`config.mk`:
```
export PLATFORM = ihp-sg13g2
export DESIGN_NAME = bus_timer
export DESIGN_NICKNAME = d
export VERILOG_FILES = /design/src/rtl/bus_timer.sv
export SDC_FILE = /design/constraint.sdc
export NUM_CORES = 1
export LEC_CHECK = 0
export BUFFER_PORTS_ARGS = -buffer_cell sg13g2_buf_1
export CAP_MARGIN = 20
export CORE_ASPECT_RATIO = 1.4
export CORE_MARGIN = 20
export CORE_UTILIZATION = 58
export CTS_CLUSTER_DIAMETER = 120
export DETAILED_ROUTE_END_ITERATION = 6
export GPL_TIMING_DRIVEN = 0
export HOLD_SLACK_MARGIN = 0.06
export PLACE_DENSITY = 0.92
export REMOVE_ABC_BUFFERS = 1
export SLEW_MARGIN = 20
export SYNTH_ARGS = -nofsm -noshare
export SYNTH_HDL_FRONTEND = slang
export SYNTH_SLANG_ARGS = --single-unit
```
`constraint.sdc`:
```
create_clock -name i_clk -period 2 [get_ports i_clk]
set_clock_uncertainty 0.2 [all_clocks]
set_input_delay 0.4 -clock i_clk [delete_from_list [all_inputs] [get_ports i_clk]]
set_output_delay 0.4 -clock i_clk [all_outputs]
set_load 0.05 [all_outputs]
```
`src/rtl/bus_timer.sv`:
```
// Memory-mapped 16-bit interval timer on the cpu_6502 bus with an active-low IRQ.
// Optional feature: define BUS_TIMER_SNAPSHOT_EN for a coherent LO-then-HI counter read.
module bus_timer #(
  parameter logic [15:0] BASE_ADDR      = 16'hD000,
  parameter logic [7:0]  RESET_PRESCALE = 8'h00
) (
  input  logic        i_clk,
  input  logic        i_reset,
  input  logic        i_phi2,
  input  logic        i_rw,
  input  logic [15:0] i_addr,
  input  logic [7:0]  i_data,
  output logic [7:0]  o_data,
  output logic        o_cs,
  output logic        o_irq_n
);

  localparam logic [2:0] OFF_CNT_LO   = 3'd0;
  localparam logic [2:0] OFF_CNT_HI   = 3'd1;
  localparam logic [2:0] OFF_CTRL     = 3'd2;
  localparam logic [2:0] OFF_STAT     = 3'd3;
  localparam logic [2:0] OFF_PRESCALE = 3'd4;

  logic        phi2_q;
  logic [15:0] counter;
  logic [15:0] latch;
  logic        en;
  logic        cont;
  logic        ie;
  logic        irq_flag;
  logic        irq_n_q;
  logic [7:0]  prescale;
  logic [7:0]  prescaler;
  logic [7:0]  hi_rd;
  logic [7:0]  rd_data;

  logic [2:0]  offset;
  logic        strobe;
  logic        wr;
  logic        wr_lo, wr_hi, wr_ctrl, wr_stat, wr_pre;
  logic        tick;
  logic        tick_ok;
  logic        underflow;

  assign o_cs    = (i_addr[15:3] == BASE_ADDR[15:3]);
  assign offset  = i_addr[2:0];
  // One strobe per bus cycle: the i_clk edge right after phi2 falls.
  assign strobe  = phi2_q & ~i_phi2;
  assign wr      = o_cs & ~i_rw & strobe;
  assign wr_lo   = wr & (offset == OFF_CNT_LO);
  assign wr_hi   = wr & (offset == OFF_CNT_HI);
  assign wr_ctrl = wr & (offset == OFF_CTRL);
  assign wr_stat = wr & (offset == OFF_STAT);
  assign wr_pre  = wr & (offset == OFF_PRESCALE);

  assign tick      = en & (prescaler == prescale);
  // A CNT_HI load or a CTRL write that stops the timer swallows a coincident tick.
  assign tick_ok   = tick & ~wr_hi & ~(wr_ctrl & ~i_data[0]);
  assign underflow = tick_ok & (counter == 16'h0000);

  always_ff @(posedge i_clk or posedge i_reset) begin
    if (i_reset) begin
      phi2_q    <= 1'b0;
      counter   <= 16'h0000;
      latch     <= 16'h0000;
      en        <= 1'b0;
      cont      <= 1'b0;
      ie        <= 1'b0;
      irq_flag  <= 1'b0;
      irq_n_q   <= 1'b1;
      prescale  <= RESET_PRESCALE;
      prescaler <= 8'h00;
    end else begin
      phi2_q <= i_phi2;

      if (wr_lo)  latch[7:0] <= i_data;
      if (wr_pre) prescale   <= i_data;

      if (wr_hi)   prescaler <= 8'h00;
      else if (en) prescaler <= tick ? 8'h00 : prescaler + 8'd1;

      if (wr_hi) begin
        latch[15:8] <= i_data;
        counter     <= {i_data, latch[7:0]};
      end else if (tick_ok) begin
        if (counter != 16'h0000) counter <= counter - 16'd1;
        else if (cont)           counter <= latch;
      end

      // A CTRL write overrides the one-shot auto-clear of EN.
      if (wr_ctrl)                {ie, cont, en} <= i_data[2:0];
      else if (underflow && !cont) en            <= 1'b0;

      if (underflow)                 irq_flag <= 1'b1;
      else if (wr_hi)                irq_flag <= 1'b0;
      else if (wr_stat && i_data[0]) irq_flag <= 1'b0;

      irq_n_q <= ~(irq_flag & ie);
    end
  end

`ifdef BUS_TIMER_SNAPSHOT_EN
  logic [7:0] snap_hi;

  always_ff @(posedge i_clk or posedge i_reset) begin
    if (i_reset)
      snap_hi <= 8'h00;
    else if (o_cs && i_rw && strobe && (offset == OFF_CNT_LO))
      snap_hi <= counter[15:8];
  end

  assign hi_rd = snap_hi;
`else
  assign hi_rd = counter[15:8];
`endif

  always_comb begin
    rd_data = 8'h00;
    case (offset)
      OFF_CNT_LO:   rd_data = counter[7:0];
      OFF_CNT_HI:   rd_data = hi_rd;
      OFF_CTRL:     rd_data = {5'b00000, ie, cont, en};
      OFF_STAT:     rd_data = {7'b0000000, irq_flag};
      OFF_PRESCALE: rd_data = prescale;
      default:      rd_data = 8'h00;
    endcase
  end

  assign o_data  = (o_cs & i_rw) ? rd_data : 8'h00;
  assign o_irq_n = irq_n_q;

endmodule

```
`ihp-sg13g2_excerpts/config.mk`:
```
# Excerpt of ihp-sg13g2/config.mk
# A value set with ?= is a default, which the design's own settings replace.
export DONT_USE_CELLS += \
sg13g2_lgcp_1 \
sg13g2_sighold \
sg13g2_slgcp_1 \
sg13g2_dfrbp_2
export IO_PLACER_V ?= Metal2
export IO_PLACER_H ?= Metal3
export CORE_MARGIN ?= 17.5
export PLACE_DENSITY ?= 0.65
export MIN_ROUTING_LAYER    ?= Metal2
export MAX_ROUTING_LAYER    ?= Metal5
```
`ihp-sg13g2_excerpts/tech.lef`:
```
# Excerpt of ihp-sg13g2/lef/sg13g2_tech.lef
LAYER Metal1
  TYPE ROUTING ;
  DIRECTION HORIZONTAL ;
  PITCH 0.42 ;
  WIDTH 0.16 ;
END Metal1
LAYER Metal2
  TYPE ROUTING ;
  DIRECTION VERTICAL ;
  PITCH 0.48 ;
  WIDTH 0.20 ;
END Metal2
LAYER Metal3
  TYPE ROUTING ;
  DIRECTION HORIZONTAL ;
  PITCH 0.42 ;
  WIDTH 0.20 ;
END Metal3
LAYER Metal4
  TYPE ROUTING ;
  DIRECTION VERTICAL ;
  PITCH 0.48 ;
  WIDTH 0.20 ;
END Metal4
LAYER Metal5
  TYPE ROUTING ;
  DIRECTION HORIZONTAL ;
  PITCH 0.42 ;
  WIDTH 0.20 ;
END Metal5
# Excerpt of ihp-sg13g2/lef/sg13g2_stdcell.lef
SITE CoreSite
  CLASS CORE ;
  SIZE 0.48 BY 3.78 ;
END CoreSite
```
`ihp-sg13g2_excerpts/setRC.tcl`:
```
# Excerpt of ihp-sg13g2/setRC.tcl
# Resistance in kohm and capacitance in pF, per um of wire. Final timing uses extracted values instead.
set_layer_rc -layer Metal2 -resistance 2.53519E-03 -capacitance 1.69121E-04
set_layer_rc -layer Metal3 -resistance 1.54329E-03 -capacitance 1.82832E-04
set_layer_rc -layer Metal4 -resistance 6.31424E-04 -capacitance 1.66454E-04
set_layer_rc -layer Metal5 -resistance 6.84051E-04 -capacitance 8.57431E-05
set_wire_rc -signal -resistance 2.07259E-03 -capacitance 1.73072E-04
set_wire_rc -clock -resistance 2.48603E-03 -capacitance 1.44812E-04
```
`ihp-sg13g2_excerpts/cells.lib`:
```
/* Excerpt of the cell library that the flow read, with its values unchanged. Cells: for some kinds
   of gate, the type with the most total area after synthesis of the first run. Some cells of the
   worst setup path after synthesis of the first run are included. Some of that path's arcs have
   their delay table, with only the index points near the path's slews and loads. Everything else is
   left out. */
/* ihp-sg13g2/lib/sg13g2_stdcell_typ_1p20V_25C.lib */
library (sg13g2_stdcell_typ_1p20V_25C) {
  delay_model : table_lookup;
  capacitive_load_unit (1,pf);
  leakage_power_unit : "1pW";
  time_unit : "1ns";
  voltage_unit : "1V";
  input_threshold_pct_fall : 50;
  input_threshold_pct_rise : 50;
  nom_temperature : 25;
  nom_voltage : 1.2;
  output_threshold_pct_fall : 50;
  output_threshold_pct_rise : 50;
  slew_lower_threshold_pct_fall : 20;
  slew_lower_threshold_pct_rise : 20;
  slew_upper_threshold_pct_fall : 80;
  slew_upper_threshold_pct_rise : 80;
  operating_conditions (sg13g2_stdcell_typ_1p20V_25C) {
    process : 1;
    temperature : 25;
    voltage : 1.2;
  }
  lu_table_template (TIMING_DELAY_7x7ds1) {
    variable_1 : input_net_transition;
    variable_2 : total_output_net_capacitance;
  }
  cell (sg13g2_a21oi_1) {
    area : 9.072;
    cell_leakage_power : 114.477;
    pin (Y) {
      direction : "output";
      function : "!((A1*A2)+B1)";
      max_capacitance : 0.3;
    }
    pin (A1) {
      direction : "input";
      capacitance : 0.00301392;
    }
    pin (A2) {
      direction : "input";
      capacitance : 0.00304949;
    }
    pin (B1) {
      direction : "input";
      capacitance : 0.00287829;
    }
  }
  cell (sg13g2_and2_1) {
    area : 9.072;
    pin (X) {
      direction : "output";
      function : "(A*B)";
      max_capacitance : 0.3;
      timing () {
        related_pin : "B";
        timing_sense : positive_unate;
        timing_type : combinational;
        cell_rise (TIMING_DELAY_7x7ds1) {
          index_1 ("0.0966, 0.174, 0.3294");
          index_2 ("0.0234, 0.039, 0.0648");
          values ( \
            "0.171414, 0.21506, 0.286705", \
            "0.19369, 0.237393, 0.309169", \
            "0.226618, 0.270243, 0.341977" \
          );
        }
      }
    }
    pin (A) {
      direction : "input";
      capacitance : 0.00254256;
    }
    pin (B) {
      direction : "input";
      capacitance : 0.00253612;
    }
  }
  cell (sg13g2_dfrbpq_1) {
    area : 48.9888;
    cell_leakage_power : 510.516;
    pin (Q) {
      direction : "output";
      function : "IQ";
      max_capacitance : 0.3;
    }
    pin (CLK) {
      direction : "input";
      capacitance : 0.00276968;
    }
    pin (D) {
      direction : "input";
      capacitance : 0.00141962;
    }
    pin (RESET_B) {
      direction : "input";
      capacitance : 0.00508666;
    }
    ff (IQ,IQN) {
      clear : "RESET_B'";
      clocked_on : "CLK";
      next_state : "D";
    }
  }
  cell (sg13g2_mux2_1) {
    area : 18.144;
    cell_leakage_power : 246.339;
    pin (X) {
      direction : "output";
      function : "(!S*A0)+(S*A1)";
      max_capacitance : 0.3;
    }
    pin (A0) {
      direction : "input";
      capacitance : 0.00278055;
    }
    pin (A1) {
      direction : "input";
      capacitance : 0.00288461;
    }
    pin (S) {
      direction : "input";
      capacitance : 0.00505031;
    }
  }
  cell (sg13g2_nand3_1) {
    area : 9.072;
    pin (Y) {
      direction : "output";
      function : "!(A*B*C)";
      max_capacitance : 0.3;
      timing () {
        related_pin : "C";
        timing_sense : negative_unate;
        timing_type : combinational;
        cell_fall (TIMING_DELAY_7x7ds1) {
          index_1 ("0.174, 0.3294, 0.6408");
          index_2 ("0.001, 0.0234");
          values ( \
            "0.099889, 0.250183", \
            "0.123249, 0.295429", \
            "0.153729, 0.37037" \
          );
        }
      }
    }
    pin (A) {
      direction : "input";
      capacitance : 0.00287977;
    }
    pin (B) {
      direction : "input";
      capacitance : 0.00300949;
    }
    pin (C) {
      direction : "input";
      capacitance : 0.00297917;
    }
  }
  cell (sg13g2_nor2_1) {
    area : 7.2576;
    cell_leakage_power : 82.9235;
    pin (Y) {
      direction : "output";
      function : "!(A+B)";
      max_capacitance : 0.3;
      timing () {
        related_pin : "A";
        timing_sense : negative_unate;
        timing_type : combinational;
        cell_rise (TIMING_DELAY_7x7ds1) {
          index_1 ("0.0966, 0.174, 0.3294");
          index_2 ("0.0234, 0.039, 0.0648, 0.108");
          values ( \
            "0.20404, 0.294121, 0.442904, 0.691418", \
            "0.231196, 0.322426, 0.471306, 0.720053", \
            "0.278964, 0.376611, 0.528871, 0.778382" \
          );
        }
      }
    }
    pin (A) {
      direction : "input";
      capacitance : 0.00304068;
    }
    pin (B) {
      direction : "input";
      capacitance : 0.00291906;
    }
  }
  cell (sg13g2_nor4_2) {
    area : 21.7728;
    pin (Y) {
      direction : "output";
      function : "!(A+B+C+D)";
      max_capacitance : 0.6;
      timing () {
        related_pin : "D";
        timing_sense : negative_unate;
        timing_type : combinational;
        cell_rise (TIMING_DELAY_7x7ds1) {
          index_1 ("0.0186, 0.0966");
          index_2 ("0.001, 0.0468, 0.078");
          values ( \
            "0.0622659, 0.339914, 0.524625", \
            "0.0865372, 0.365531, 0.550956" \
          );
        }
      }
    }
    pin (A) {
      direction : "input";
      capacitance : 0.00575888;
    }
    pin (B) {
      direction : "input";
      capacitance : 0.00571716;
    }
    pin (C) {
      direction : "input";
      capacitance : 0.00567206;
    }
    pin (D) {
      direction : "input";
      capacitance : 0.00553397;
    }
  }
  cell (sg13g2_or3_1) {
    area : 12.7008;
    pin (X) {
      direction : "output";
      function : "(A+B+C)";
      max_capacitance : 0.3;
      timing () {
        related_pin : "A";
        timing_sense : positive_unate;
        timing_type : combinational;
        cell_fall (TIMING_DELAY_7x7ds1) {
          index_1 ("0.0186, 0.0966");
          index_2 ("0.001, 0.0234");
          values ( \
            "0.132965, 0.207909", \
            "0.159973, 0.235072" \
          );
        }
      }
    }
    pin (A) {
      direction : "input";
      capacitance : 0.00259423;
    }
    pin (B) {
      direction : "input";
      capacitance : 0.00252763;
    }
    pin (C) {
      direction : "input";
      capacitance : 0.00240308;
    }
  }
}
```
# Use of the excerpt's cells after synthesis of the first run
# synth_cells_by_type
lib_cell,count,area_um2
dfrbpq_1,54,2645.4
mux2_1,19,344.7
nor2_1,33,239.5
a21oi_1,25,226.8
nand3_1,8,72.6
nor4_2,3,65.3
or3_1,5,63.5
and2_1,6,54.4
types not in the excerpt (24),190,1833.8
all cells,343,5546.1

# Slew, load and delay along the worst setup path after synthesis of the first run
# OpenSTA, ideal clock, no wires.
# synth_launch
kind,input port to output port
input_arrival_ns,0.4000
# synth_path_arcs
lib_cell,arc,edge_in_out,input_transition_ns,fanout,output_load_pF,cell_delay_ns,t_out_ns
or3_1,A to X,fall to fall,0.0000,1,0.0054,0.1411,0.5411
nor4_2,D to Y,fall to rise,0.0412,4,0.0119,0.1356,0.6766
and2_1,B to X,rise to rise,0.1614,3,0.0562,0.2816,0.9582
nand3_1,C to Y,rise to fall,0.2369,5,0.0154,0.2113,1.1695
nor2_1,A to Y,fall to rise,0.1631,1,0.0500,0.3819,1.5514
# synth_path_end
arrival_time_ns,1.5514
required_ns,1.4000
setup_slack_ns,-0.1514

==> run_results.csv, run 1 <==
group,metric,value,unit
critical_path,worstPathMaxFanout,4,
global_route,antenna_found_initial,0,
route,drt-total-wl,11910,um
clock_tree,htree_levels,3,
job,maxCapViolations,0,
global_route,grt_max_degree,9,
sta,setup_violations,3,
sta,slew_viol_final,0,
critical_path,cp_data_required_time,1.40,ns
global_route,grtUsageTotal,8.421,%
clock_tree,cts_tree,"done",
sta,finalHoldViolCount,0,
pwr,irDropWorstVdd,1.745,mV
critical_path,timing.rr.start,"en$_DFFE_PP0P_",
synthesis,postSynthAreaPerCell,16.17,um^2
clock_tree,clk_latency,0.24,ns
placement,dp_hpwl,9091,um
floorplan,dieArea,19100,um^2
sta,max_freq,495.4,MHz
placement,placed_area,5911,um^2
clock_tree,cts.sink_count,54,
pwr,p_per_area,295.2,nW/um^2
finish,final_util,70.56,%
critical_path,worstPathArrival,1.42,ns
floorplan,coreArea,8998,um^2
synthesis,synth_area_leaders,"dfrbpq_1 (48%), mux2_1 (6.2%), nor2_1 (4.3%)",
placement,place.gp.congestion,0.5965,
route,drc,0,
critical_path,cp-start-kind,"input port",
synthesis,synth-seq-cells,54,
synthesis,synth_area,5547,um^2
outcome,violations,"setup timing",
outcome,status,"complete, but fails checks",
route,wl_metal2,6112,um
finish,antenna_cells,0,
route,vias,2910,
placement,post-place-ws,-0.2376,ns
synthesis,yosys.area.top_type,"dfrbpq_1",
sta,fin_crit_sh,100.9,%
clock_tree,numCtsBuffers,9,
clock_tree,clk_path_buf_depth,2,
floorplan,row_count,29,
pwr,power,0.001874,W
critical_path,critPathLaunch,"i_addr[9]",
synthesis,dominantRegCellSynth,"dfrbpq_1",
floorplan,pin_count,38,
clock_tree,cts.clk_slew.worst_paths,0.05,ns
placement,io_buffers,37,
floorplan,die_x,122.7,um
global_route,grt_pass1_vias,2677,
route,detail_route.iter0.violations,268,
hold_path,hold_path.startpoint,"latch[1]$_DFFE_PP0P_",
critical_path,critPathKind,"input port to output pin",
finish,final_net_count,451,
sta,period_needed,2.019,ns
floorplan,start_util,61.65,%
sta,rsz0062_at_grt,"yes",
synthesis,ys_warn_count,1,
global_route,grt_pass1_wl,17850,um
sta,timing.slew.headroom,88.58,%
critical_path,endpoint_kind,"output pin",
sta,fanout_violations,0,
synthesis,netlist.area_leader.share,47.70,%
finish,area_delta_synth_final,14.46,%
route,detail_route.wl_per_cell,28.15,um
route,drt_pass1_iterations,4,
synthesis,synth_cells,343,
finish,design_area,6349,um^2
route,wl_metal3,4552,um
route,vias_per_cell,6.879,
pwr,leakagePower,206.1,nW
synthesis,synth_cell_types,32,
hold_path,hold_class,"flop to flop",
clock_tree,cts_root_buf,"buf_4",
route,drtAntennaViolNets,0,
floorplan,tapCellCount,0,
finish,drive_gt1_share,8.983,%
global_route,grt_remaining_overflow,0,
sta,worst_pin_slew,0.2864,ns
sta,layout_setup_ws,-0.01870,ns
synthesis,yosysSeqAreaShare,47.70,%
route,wl_metal4,1243,um
floorplan,die_y,155.7,um
==> worst paths after layout <==
check | endpoint | cells past startpoint | slack (ns)
hold reg to reg | counter[1]$_DFFE_PP0P_ | 2 | 0.09
hold / removal | counter[1]$_DFFE_PP0P_ | 2 | 0.09
max in group asynchronous | latch[5]$_DFFE_PP0P_ | 5 | 0.82
min in group asynchronous | counter[5]$_DFFE_PP0P_ | 4 | 0.48
setup reg to reg | counter[11]$_DFFE_PP0P_ | 8 | 0.12
setup / recovery | o_data[6] | 8 | -0.02
==> critical path, cell delays in order <==
cell and delay, ns:
buf_1 0.06, nor4_2 0.14, and3_2 0.19, and2_2 0.12
nand3_1 0.12, buf_2 0.13, nor2_1 0.09, buf_4 0.15
==> layout by cell type, fill, tap and decap left out, types with 3 or more instances in the layout <==
master	count
and3_1	8
nor2b_1	4
nand2_1	27
inv_1	26
buf_1	68
nor3_1	12
o21ai_1	24
nand3_1	8
buf_4	13
a21oi_1	25
xor2_1	5
or3_1	5
buf_2	5
buf_8	5
nand4_1	8
mux2_1	19
nor4_2	4
nand2b_1	10
dfrbpq_1	54
nor2_2	4
nor3_2	3
a221oi_1	6
a22oi_1	14
and2_1	5
nor4_1	8
or2_1	4
nor2_1	29
xnor2_1	10
==> final cells by class <==
cell class / instances / area (um^2)
multi-input combinational: 250 / 2693
fill: 392 / 2649
sequential: 54 / 2645
timing repair buffer: 83 / 731.2
inverter: 25 / 137.9
clock buffer: 9 / 130.6
clock inverter: 2 / 10.89
==> power by group <==
part	internal [W]	total (W)	switching, W
sequential	0.00141	0.00141	0.000000359
clock	0.000169	0.000394	0.000225
combinational	0.0000239	0.0000668	0.0000428
==> kinds of logic (layout without fill, tap and decap cells) <==
logic type      after synthesis  after routing  synth area share (%)
simple gates                145            145                 24.54
xor+xnor                     15             15                 3.926
buf+inv                      39            119                 4.384
compound gates               70             70                 12.55
flops                        54             54                 47.70
mux                          20             20                 6.903
==> state kept, by name, indices dropped and copies added (netlist names) <==
signal	count
irq_flag	1
en	1
prescaler	8
o_irq_n	1
counter	16
cont	1
latch	16
prescale	8
phi2_q	1
ie	1
==> layer usage <==
layer	up-vias	GRT usage [%]	part of all wire, %
Metal2	1314	23.82	51
Metal4	0	0.6784	10
Metal3	169	11.14	38
Metal1	1427	-	-
Metal5	-	0	0
==> cell usage after synthesis, types with 6 or more instances <==
cell type and n:
and2_1 6, nor2_1 33, nand2_1 27, a21oi_1 25
mux2_1 19, o21ai_1 24, dfrbpq_1 54, nand3_1 8
a22oi_1 14, nand4_1 8, a221oi_1 6, nand2b_1 10
nor3_1 13, and3_1 8, inv_1 25, xnor2_1 10
buf_1 11, nor4_1 9
==> metrics by stage <==
| step | hold slack [ns] | TNS (ns) | cells |
|---|---|---|---|
| 2_1_floorplan | 0.06133 | -4.602 | 329 |
| 4_1_cts | 0.08842 | 0 | 410 |
| 6_report | 0.09280 | -0.03620 | 423 |
| 3_3_place_gp | 0.07173 | -33.97 | 366 |
| 3_5_place_dp | 0.07677 | -4.358 | 394 |
| 5_1_grt | 0.09496 | -0.5636 | 423 |
==> repair_timing <==
action | CTS | global route
hold buffers | 1 | 0
hold endpoints to repair | 1 | 0
pin swaps | 3 | 4
setup endpoints to repair | 8 | 21
setup buffers | 4 | 13
gates resized for setup | 8 | 21
Power figures use the tool's default switching activity.
==> run 2, diff against run 1 <==
--- a/config.mk
+++ b/config.mk
@@ -5,16 +5,17 @@
 export SDC_FILE = /design/constraint.sdc
 export NUM_CORES = 1
 export LEC_CHECK = 0
+export ABC_AREA = 1
 export BUFFER_PORTS_ARGS = -buffer_cell sg13g2_buf_1
 export CAP_MARGIN = 20
 export CORE_ASPECT_RATIO = 1.4
 export CORE_MARGIN = 20
-export CORE_UTILIZATION = 58
+export CORE_UTILIZATION = 59
 export CTS_CLUSTER_DIAMETER = 120
 export DETAILED_ROUTE_END_ITERATION = 6
 export GPL_TIMING_DRIVEN = 0
 export HOLD_SLACK_MARGIN = 0.06
-export PLACE_DENSITY = 0.92
+export PLACE_DENSITY = 0.93
 export REMOVE_ABC_BUFFERS = 1
 export SLEW_MARGIN = 20
 export SYNTH_ARGS = -nofsm -noshare
==> run 2 against run 1 <==
  * The flow still finishes with violations (setup timing)
  * Largest power group unchanged
  * Register-to-register slack worse by 0.48 ns
  * Cell count up 30%
  * Largest cell class unchanged
  * Hold slack gained 0.023 ns
  * Final area is 17% higher
==> run_results.csv, run 2 <==
group,metric,value,unit
finish,drive_gt1_share,25.87,%
sta,layout_setup_ws,-0.3591,ns
route,wl_metal4,4419,um
finish,final_net_count,577,
route,drtAntennaViolNets,0,
critical_path,r2r_setup_slack,-0.36,ns
global_route,grtUsageTotal,11.38,%
route,vias,4139,
floorplan,pin_count,38,
pwr,swShare,16.29,%
finish,area_delta_synth_final,27.50,%
hold_path,hold_path_end,"latch[15]$_DFFE_PP0P_",
global_route,grt_pass1_vias,3469,
clock_tree,cts_tree,"done",
placement,place.gp.congestion,0.4932,
global_route,grt_remaining_overflow,0,
sta,slew_viol_final,0,
synthesis,synth_area,5839,um^2
route,vias_per_cell,7.539,
floorplan,tapCellCount,0,
placement,dp_hpwl,9985,um
synthesis,synth_cells,432,
floorplan,die_x,124.1,um
floorplan,start_util,61.65,%
global_route,grt_pass1_wl,24210,um
placement,io_buffers,37,
critical_path,cp-start-kind,"flop",
sta,max_freq,423.9,MHz
finish,design_area,7444,um^2
synthesis,synth-seq-cells,54,
finish,mostFrequentLayoutCell,"buf_1",
sta,worst_pin_slew,0.2845,ns
floorplan,dieArea,19570,um^2
outcome,status,"complete, but fails checks",
finish,layout_common_cells,"buf_1 (83), nand2_1 (78), nand2_2 (60), inv_1 (51), dfrbpq_1 (49)",
synthesis,synth_common_cells,"nand2_1 (126), inv_1 (56), dfrbpq_1 (54)",
sta,timing.slew.headroom,88.65,%
placement,dp_cells,488,
route,drc,0,
clock_tree,htree_levels,3,
critical_path,endpoint_kind,"flop",
pwr,p_int,0.001629,W
sta,period_needed,2.359,ns
floorplan,die_y,157.7,um
critical_path,reg2reg_depth,14,
synthesis,ys_warn_count,1,
global_route,antenna_found_initial,0,
route,wl_metal2,7826,um
synthesis,yosysSeqAreaShare,45.31,%
route,detail_route.wl_per_cell,33.77,um
pwr,p_sw,0.0003171,W
route,drt_pass1_iterations,5,
placement,post-place-ws,-0.6484,ns
synthesis,dominantRegCellSynth,"dfrbpq_1",
placement,placed_area,6198,um^2
critical_path,worstPathMaxFanout,4,
pwr,irDropWorstVdd,3.015,mV
route,wl_metal3,6213,um
pwr,pwr-share-seq,73.7,%
clock_tree,cts.clk_slew.worst_paths,0.06,ns
clock_tree,clk_latency,0.26,ns
hold_path,hold_class,"flop to flop",
critical_path,cp_data_required_time,1.92,ns
synthesis,postSynthAreaPerCell,13.52,um^2
hold_path,whs_path_depth,2,
finish,final_util,78.60,%
global_route,grt_max_degree,9,
sta,finalHoldViolCount,0,
clock_tree,clk_path_buf_depth,2,
route,drt-total-wl,18540,um
synthesis,synth_area_leaders,"dfrbpq_1 (45%), nand2_1 (16%), inv_1 (5.2%)",
critical_path,critPathKind,"flop to flop",
critical_path,timing.rr.start,"counter[3]$_DFFE_PP0P_",
sta,rsz0062_at_grt,"yes",
sta,whs,0.1155,ns
finish,instances_no_fill,549,
critical_path,r2r-end,"counter[1]$_DFFE_PP0P_",
hold_path,hold_path.startpoint,"latch[15]$_DFFE_PP0P_",
pwr,comb_power_share,3.9,%
floorplan,coreArea,9471,um^2
finish,antenna_cells,0,
clock_tree,cts.sink_count,54,
route,detail_route.iter0.violations,605,
synthesis,yosys.area.top_type,"dfrbpq_1",
clock_tree,cts_root_buf,"buf_4",
pwr,p_per_area,261.4,nW/um^2
outcome,violations,"setup timing",
synthesis,synthMostInstantiatedCell,"nand2_1",
floorplan,row_count,30,
sta,setup_violations,19,
synthesis,synth_cell_types,30,
critical_path,worstPathArrival,2.28,ns
clock_tree,numCtsBuffers,9,
pwr,leakagePower,196.2,nW
pwr,p_clk_share,22.4,%
sta,fin_crit_sh,118.0,%
synthesis,netlist.area_leader.share,45.31,%
finish,top_regs,"counter (16), latch (16)",
job,maxCapViolations,0,
sta,fanout_violations,0,
[run 2: power by group through the flow]
stage                     registers, W  clock network (W)  logic [W]
after detailed placement       0.00146                  0  0.0000569
after CTS                      0.00144           0.000410  0.0000595
after global placement         0.00146                  0  0.0000484
after floorplan                0.00146                  0  0.0000259
after global routing           0.00143           0.000462  0.0000816
final                          0.00143           0.000436  0.0000762
[run 2: layout make-up]
class,instances,area (um^2)
multi-input combinational,312,3070
sequential,54,2654
fill,312,2027
timing repair buffer,115,1236
inverter,57,342.9
clock buffer,9,130.6
clock inverter,2,10.89
[run 2: timing repair]
action	in CTS	in global routing
setup buffers	47	15
endpoints found under the hold margin	1	0
pin swaps	18	18
setup endpoints to repair	34	33
hold buffers	1	0
resized for setup	54	89
[run 2: worst max path at each step]
stage | cells past startpoint | slack, ns | to | startpoint
CTS | 15 | -0.10 | counter[5]$_DFFE_PP0P_ | counter[1]$_DFFE_PP0P_
global route | 14 | -0.42 | counter[1]$_DFFE_PP0P_ | counter[3]$_DFFE_PP0P_
floorplan | 5 | -0.11 | o_data[0] | i_addr[9]
finish | 14 | -0.36 | counter[1]$_DFFE_PP0P_ | counter[3]$_DFFE_PP0P_
global placement | 13 | -0.52 | counter[10]$_DFFE_PP0P_ | counter[0]$_DFFE_PP0P_
detailed placement | 13 | -0.65 | counter[5]$_DFFE_PP0P_ | counter[0]$_DFFE_PP0P_
[run 2: metal layers]
layer   up-vias  GRT usage, %  part of all wire, %
Metal2     1871         32.09                   42
Metal4       20         4.697                   24
Metal3      558         12.41                   34
Metal5        -             0                 0.45
Metal1     1690             -                    -
[run 2: kinds of logic after synthesis]
| logic type | share of synthesized area (%) |
|---|---|
| multiplexers | 0.3108 |
| buffers and inverters | 7.334 |
| flip-flops | 45.31 |
| AO/OA/AOI/OAI | 11.34 |
| AND/OR/NAND/NOR | 33.47 |
| XOR/XNOR | 2.238 |
[run 2: worst max-delay path, stage by stage (launching register included)]
cell      delay [ns]
dfrbpq_2        0.22
inv_2           0.06
nand4_1         0.14
buf_4           0.12
nor3_2          0.16
nand4_1         0.26
nor3_2          0.16
nand4_1         0.19
nor3_2          0.21
buf_1           0.13
a21oi_2         0.08
buf_8           0.10
buf_8           0.08
nand2_2         0.04
nand2_1         0.07
[run 2: through the flow]
stage | power [W] | TNS, ns
final | 0.001946 | -5.199
after global routing | 0.001976 | -6.486
after CTS | 0.001906 | -1.361
after detailed placement | 0.001514 | -14.21
after global placement | 0.001508 | -16.47
after floorplan | 0.001484 | -1.756
==> run 3, diff against run 2 <==
==> constraint.sdc (replaced) <==
create_clock -name i_clk -period 2 [get_ports i_clk]
set_clock_uncertainty 0.2 [all_clocks]
set_input_delay 0 -clock i_clk [delete_from_list [all_inputs] [get_ports i_clk]]
set_output_delay 0 -clock i_clk [all_outputs]
set_load 0.05 [all_outputs]
==> run 3 against run 2 <==
  * The run still ends with setup timing unresolved
  * Combinational power grew 8.8%
  * Final area is 0.51% higher
  * Clock power is 2% lower
  * Critical path type unchanged
  * Critical endpoint is now counter[0]$_DFFE_PP0P_
  * Highest routed layer unchanged
==> run_results.csv, run 3 (same netlist as run 2, synthesis figures left out) <==
group,metric,value,unit
sta,timing.slew.headroom,89.01,%
sta,period_needed,2.347,ns
critical_path,worstPathMaxFanout,7,
placement,place.gp.congestion,0.4932,
sta,fanout_violations,0,
route,vias_per_cell,7.244,
floorplan,coreArea,9471,um^2
placement,io_buffers,37,
floorplan,dieArea,19570,um^2
finish,antenna_cells,0,
floorplan,tapCellCount,0,
sta,finalHoldViolCount,0,
route,drc,0,
hold_path,hold_path_end,"latch[13]$_DFFE_PP0P_",
finish,mostFrequentLayoutCell,"buf_1",
clock_tree,cts_tree,"done",
global_route,grt_pass1_wl,25870,um
finish,multi_input_area,2985,um^2
hold_path,whs_path_depth,6,
sta,fin_crit_sh,117.4,%
clock_tree,cts.clk_slew.worst_paths,0.05,ns
sta,slew_viol_final,0,
pwr,comb_power_share,4.3,%
sta,whs,0.07150,ns
placement,dp_cells,488,
finish,seqCellArea,2654,um^2
route,drt-total-wl,18200,um
critical_path,r2r_setup_slack,-0.35,ns
clock_tree,htree_levels,3,
clock_tree,clk_path_buf_depth,2,
clock_tree,clk_latency,0.25,ns
floorplan,die_x,124.1,um
clock_tree,cts_root_buf,"buf_4",
route,detail_route.iter0.violations,509,
finish,instances_no_fill,569,
global_route,grt_max_degree,9,
placement,post-place-ws,-0.6484,ns
outcome,status,"complete, but fails checks",
hold_path,hold_class,"input port to flop",
route,detail_route.wl_per_cell,31.98,um
finish,top_regs,"counter (16), latch (16)",
finish,layout_common_cells,"buf_1 (97), nand2_1 (75), nand2_2 (63), inv_1 (56), dfrbpq_1 (49)",
sta,layout_setup_ws,-0.3473,ns
finish,final_util,79.00,%
route,drtAntennaViolNets,0,
floorplan,start_util,61.65,%
floorplan,die_y,157.7,um
global_route,antenna_found_initial,0,
global_route,grtUsageTotal,12.10,%
pwr,p_clk_share,22.0,%
pwr,p_per_area,259.9,nW/um^2
critical_path,r2r-end,"counter[0]$_DFFE_PP0P_",
critical_path,cp_data_required_time,1.92,ns
pwr,swShare,15.85,%
job,maxCapViolations,0,
placement,dp_hpwl,9985,um
pwr,leakagePower,192.8,nW
sta,rsz0062_at_grt,"yes",
finish,nFillCells,312,
pwr,power,0.001945,W
sta,worst_pin_slew,0.2757,ns
critical_path,cp-start-kind,"flop",
finish,final_net_count,597,
route,drt_pass1_iterations,5,
global_route,grt_remaining_overflow,0,
route,vias,4122,
pwr,p_int,0.001636,W
route,wl_metal3,6337,um
pwr,irDropWorstVdd,3.447,mV
global_route,grt_pass1_vias,3620,
finish,drive_gt1_share,19.33,%
clock_tree,numCtsBuffers,9,
critical_path,critPathKind,"flop to flop",
hold_path,hold_path.startpoint,"i_addr[3]",
pwr,pwr-share-seq,73.8,%
critical_path,endpoint_kind,"flop",
critical_path,worstPathArrival,2.27,ns
finish,area_delta_synth_final,28.15,%
critical_path,critPathLaunch,"counter[2]$_DFFE_PP0P_",
pwr,p_sw,0.0003082,W
outcome,violations,"setup timing",
floorplan,row_count,30,
sta,max_freq,426.0,MHz
sta,setup_violations,19,
route,wl_metal4,3827,um
route,wl_metal2,7854,um
critical_path,reg2reg_depth,15,
floorplan,pin_count,38,
critical_path,timing.rr.start,"counter[2]$_DFFE_PP0P_",
clock_tree,cts.sink_count,54,
## run 3: changes by cell type in the layout (fill, tap and decap cells not counted), moves of 5 or more
cell | previous run | this run
buf_1 | 83 | 97
a21oi_1 | 9 | 19
buf_8 | 13 | 6
a21oi_2 | 12 | 2
inv_1 | 51 | 56
dlygate4sd3_1 | 1 | 21
## run 3: per-layer routing
metal   share of wire (%)  global-route usage [%]
Metal4                 21                   4.104
Metal3                 35                   13.68
Metal2                 43                   34.34
Metal5               0.97                       0
## run 3: final cells by class
cell class,instances,area share [%]
clock buffer,9,1.746
clock inverter,2,0.1455
inverter,57,4.268
multi-input combinational,312,39.89
sequential,54,35.48
timing repair buffer,135,18.48
## run 3: per-stage QoR
step,cell area [um^2],TNS [ns]
after floorplan,5726,-0.8386
final,7483,-5.300
after detailed placement,6198,-10.46
after global routing,7483,-6.741
after CTS,7201,-1.359
after global placement,5995,-8.245
## run 3: worst max path at each step
stage | endpoint | slack [ns]
CTS | counter[5]$_DFFE_PP0P_ | -0.10
finish | counter[0]$_DFFE_PP0P_ | -0.35
detailed placement | counter[5]$_DFFE_PP0P_ | -0.65
floorplan | counter[10]$_DFFE_PP0P_ | -0.07
global route | counter[0]$_DFFE_PP0P_ | -0.42
global placement | counter[10]$_DFFE_PP0P_ | -0.52
## run 3: critical path: stages, from the launching register on
cell	delay [ns]
dfrbpq_2	0.20
inv_2	0.06
nand4_1	0.16
buf_4	0.12
nor3_2	0.16
nand4_1	0.19
nor3_2	0.17
nand4_1	0.14
buf_2	0.13
nor3_2	0.19
nand2_1	0.12
nand2_2	0.08
buf_8	0.10
buf_1	0.08
nand2_2	0.05
nand2_1	0.06
## run 3: power by group through the flow
stage                     registers, W  clock network (W)  logic (W)
after CTS                      0.00144           0.000410  0.0000755
after detailed placement       0.00146                  0  0.0000569
after global placement         0.00146                  0  0.0000484
final                          0.00143           0.000427  0.0000829
after global routing           0.00143           0.000455  0.0000886
after floorplan                0.00146                  0  0.0000259
## run 3: timing repair
item                       4_1_cts  5_1_grt
hold endpoints to repair        36        0
gates resized for setup         45       46
hold buffers                    22        0
pin swaps                       17       26
setup buffers                   46       18
setup endpoints to repair       25       33
cloned                           0        0
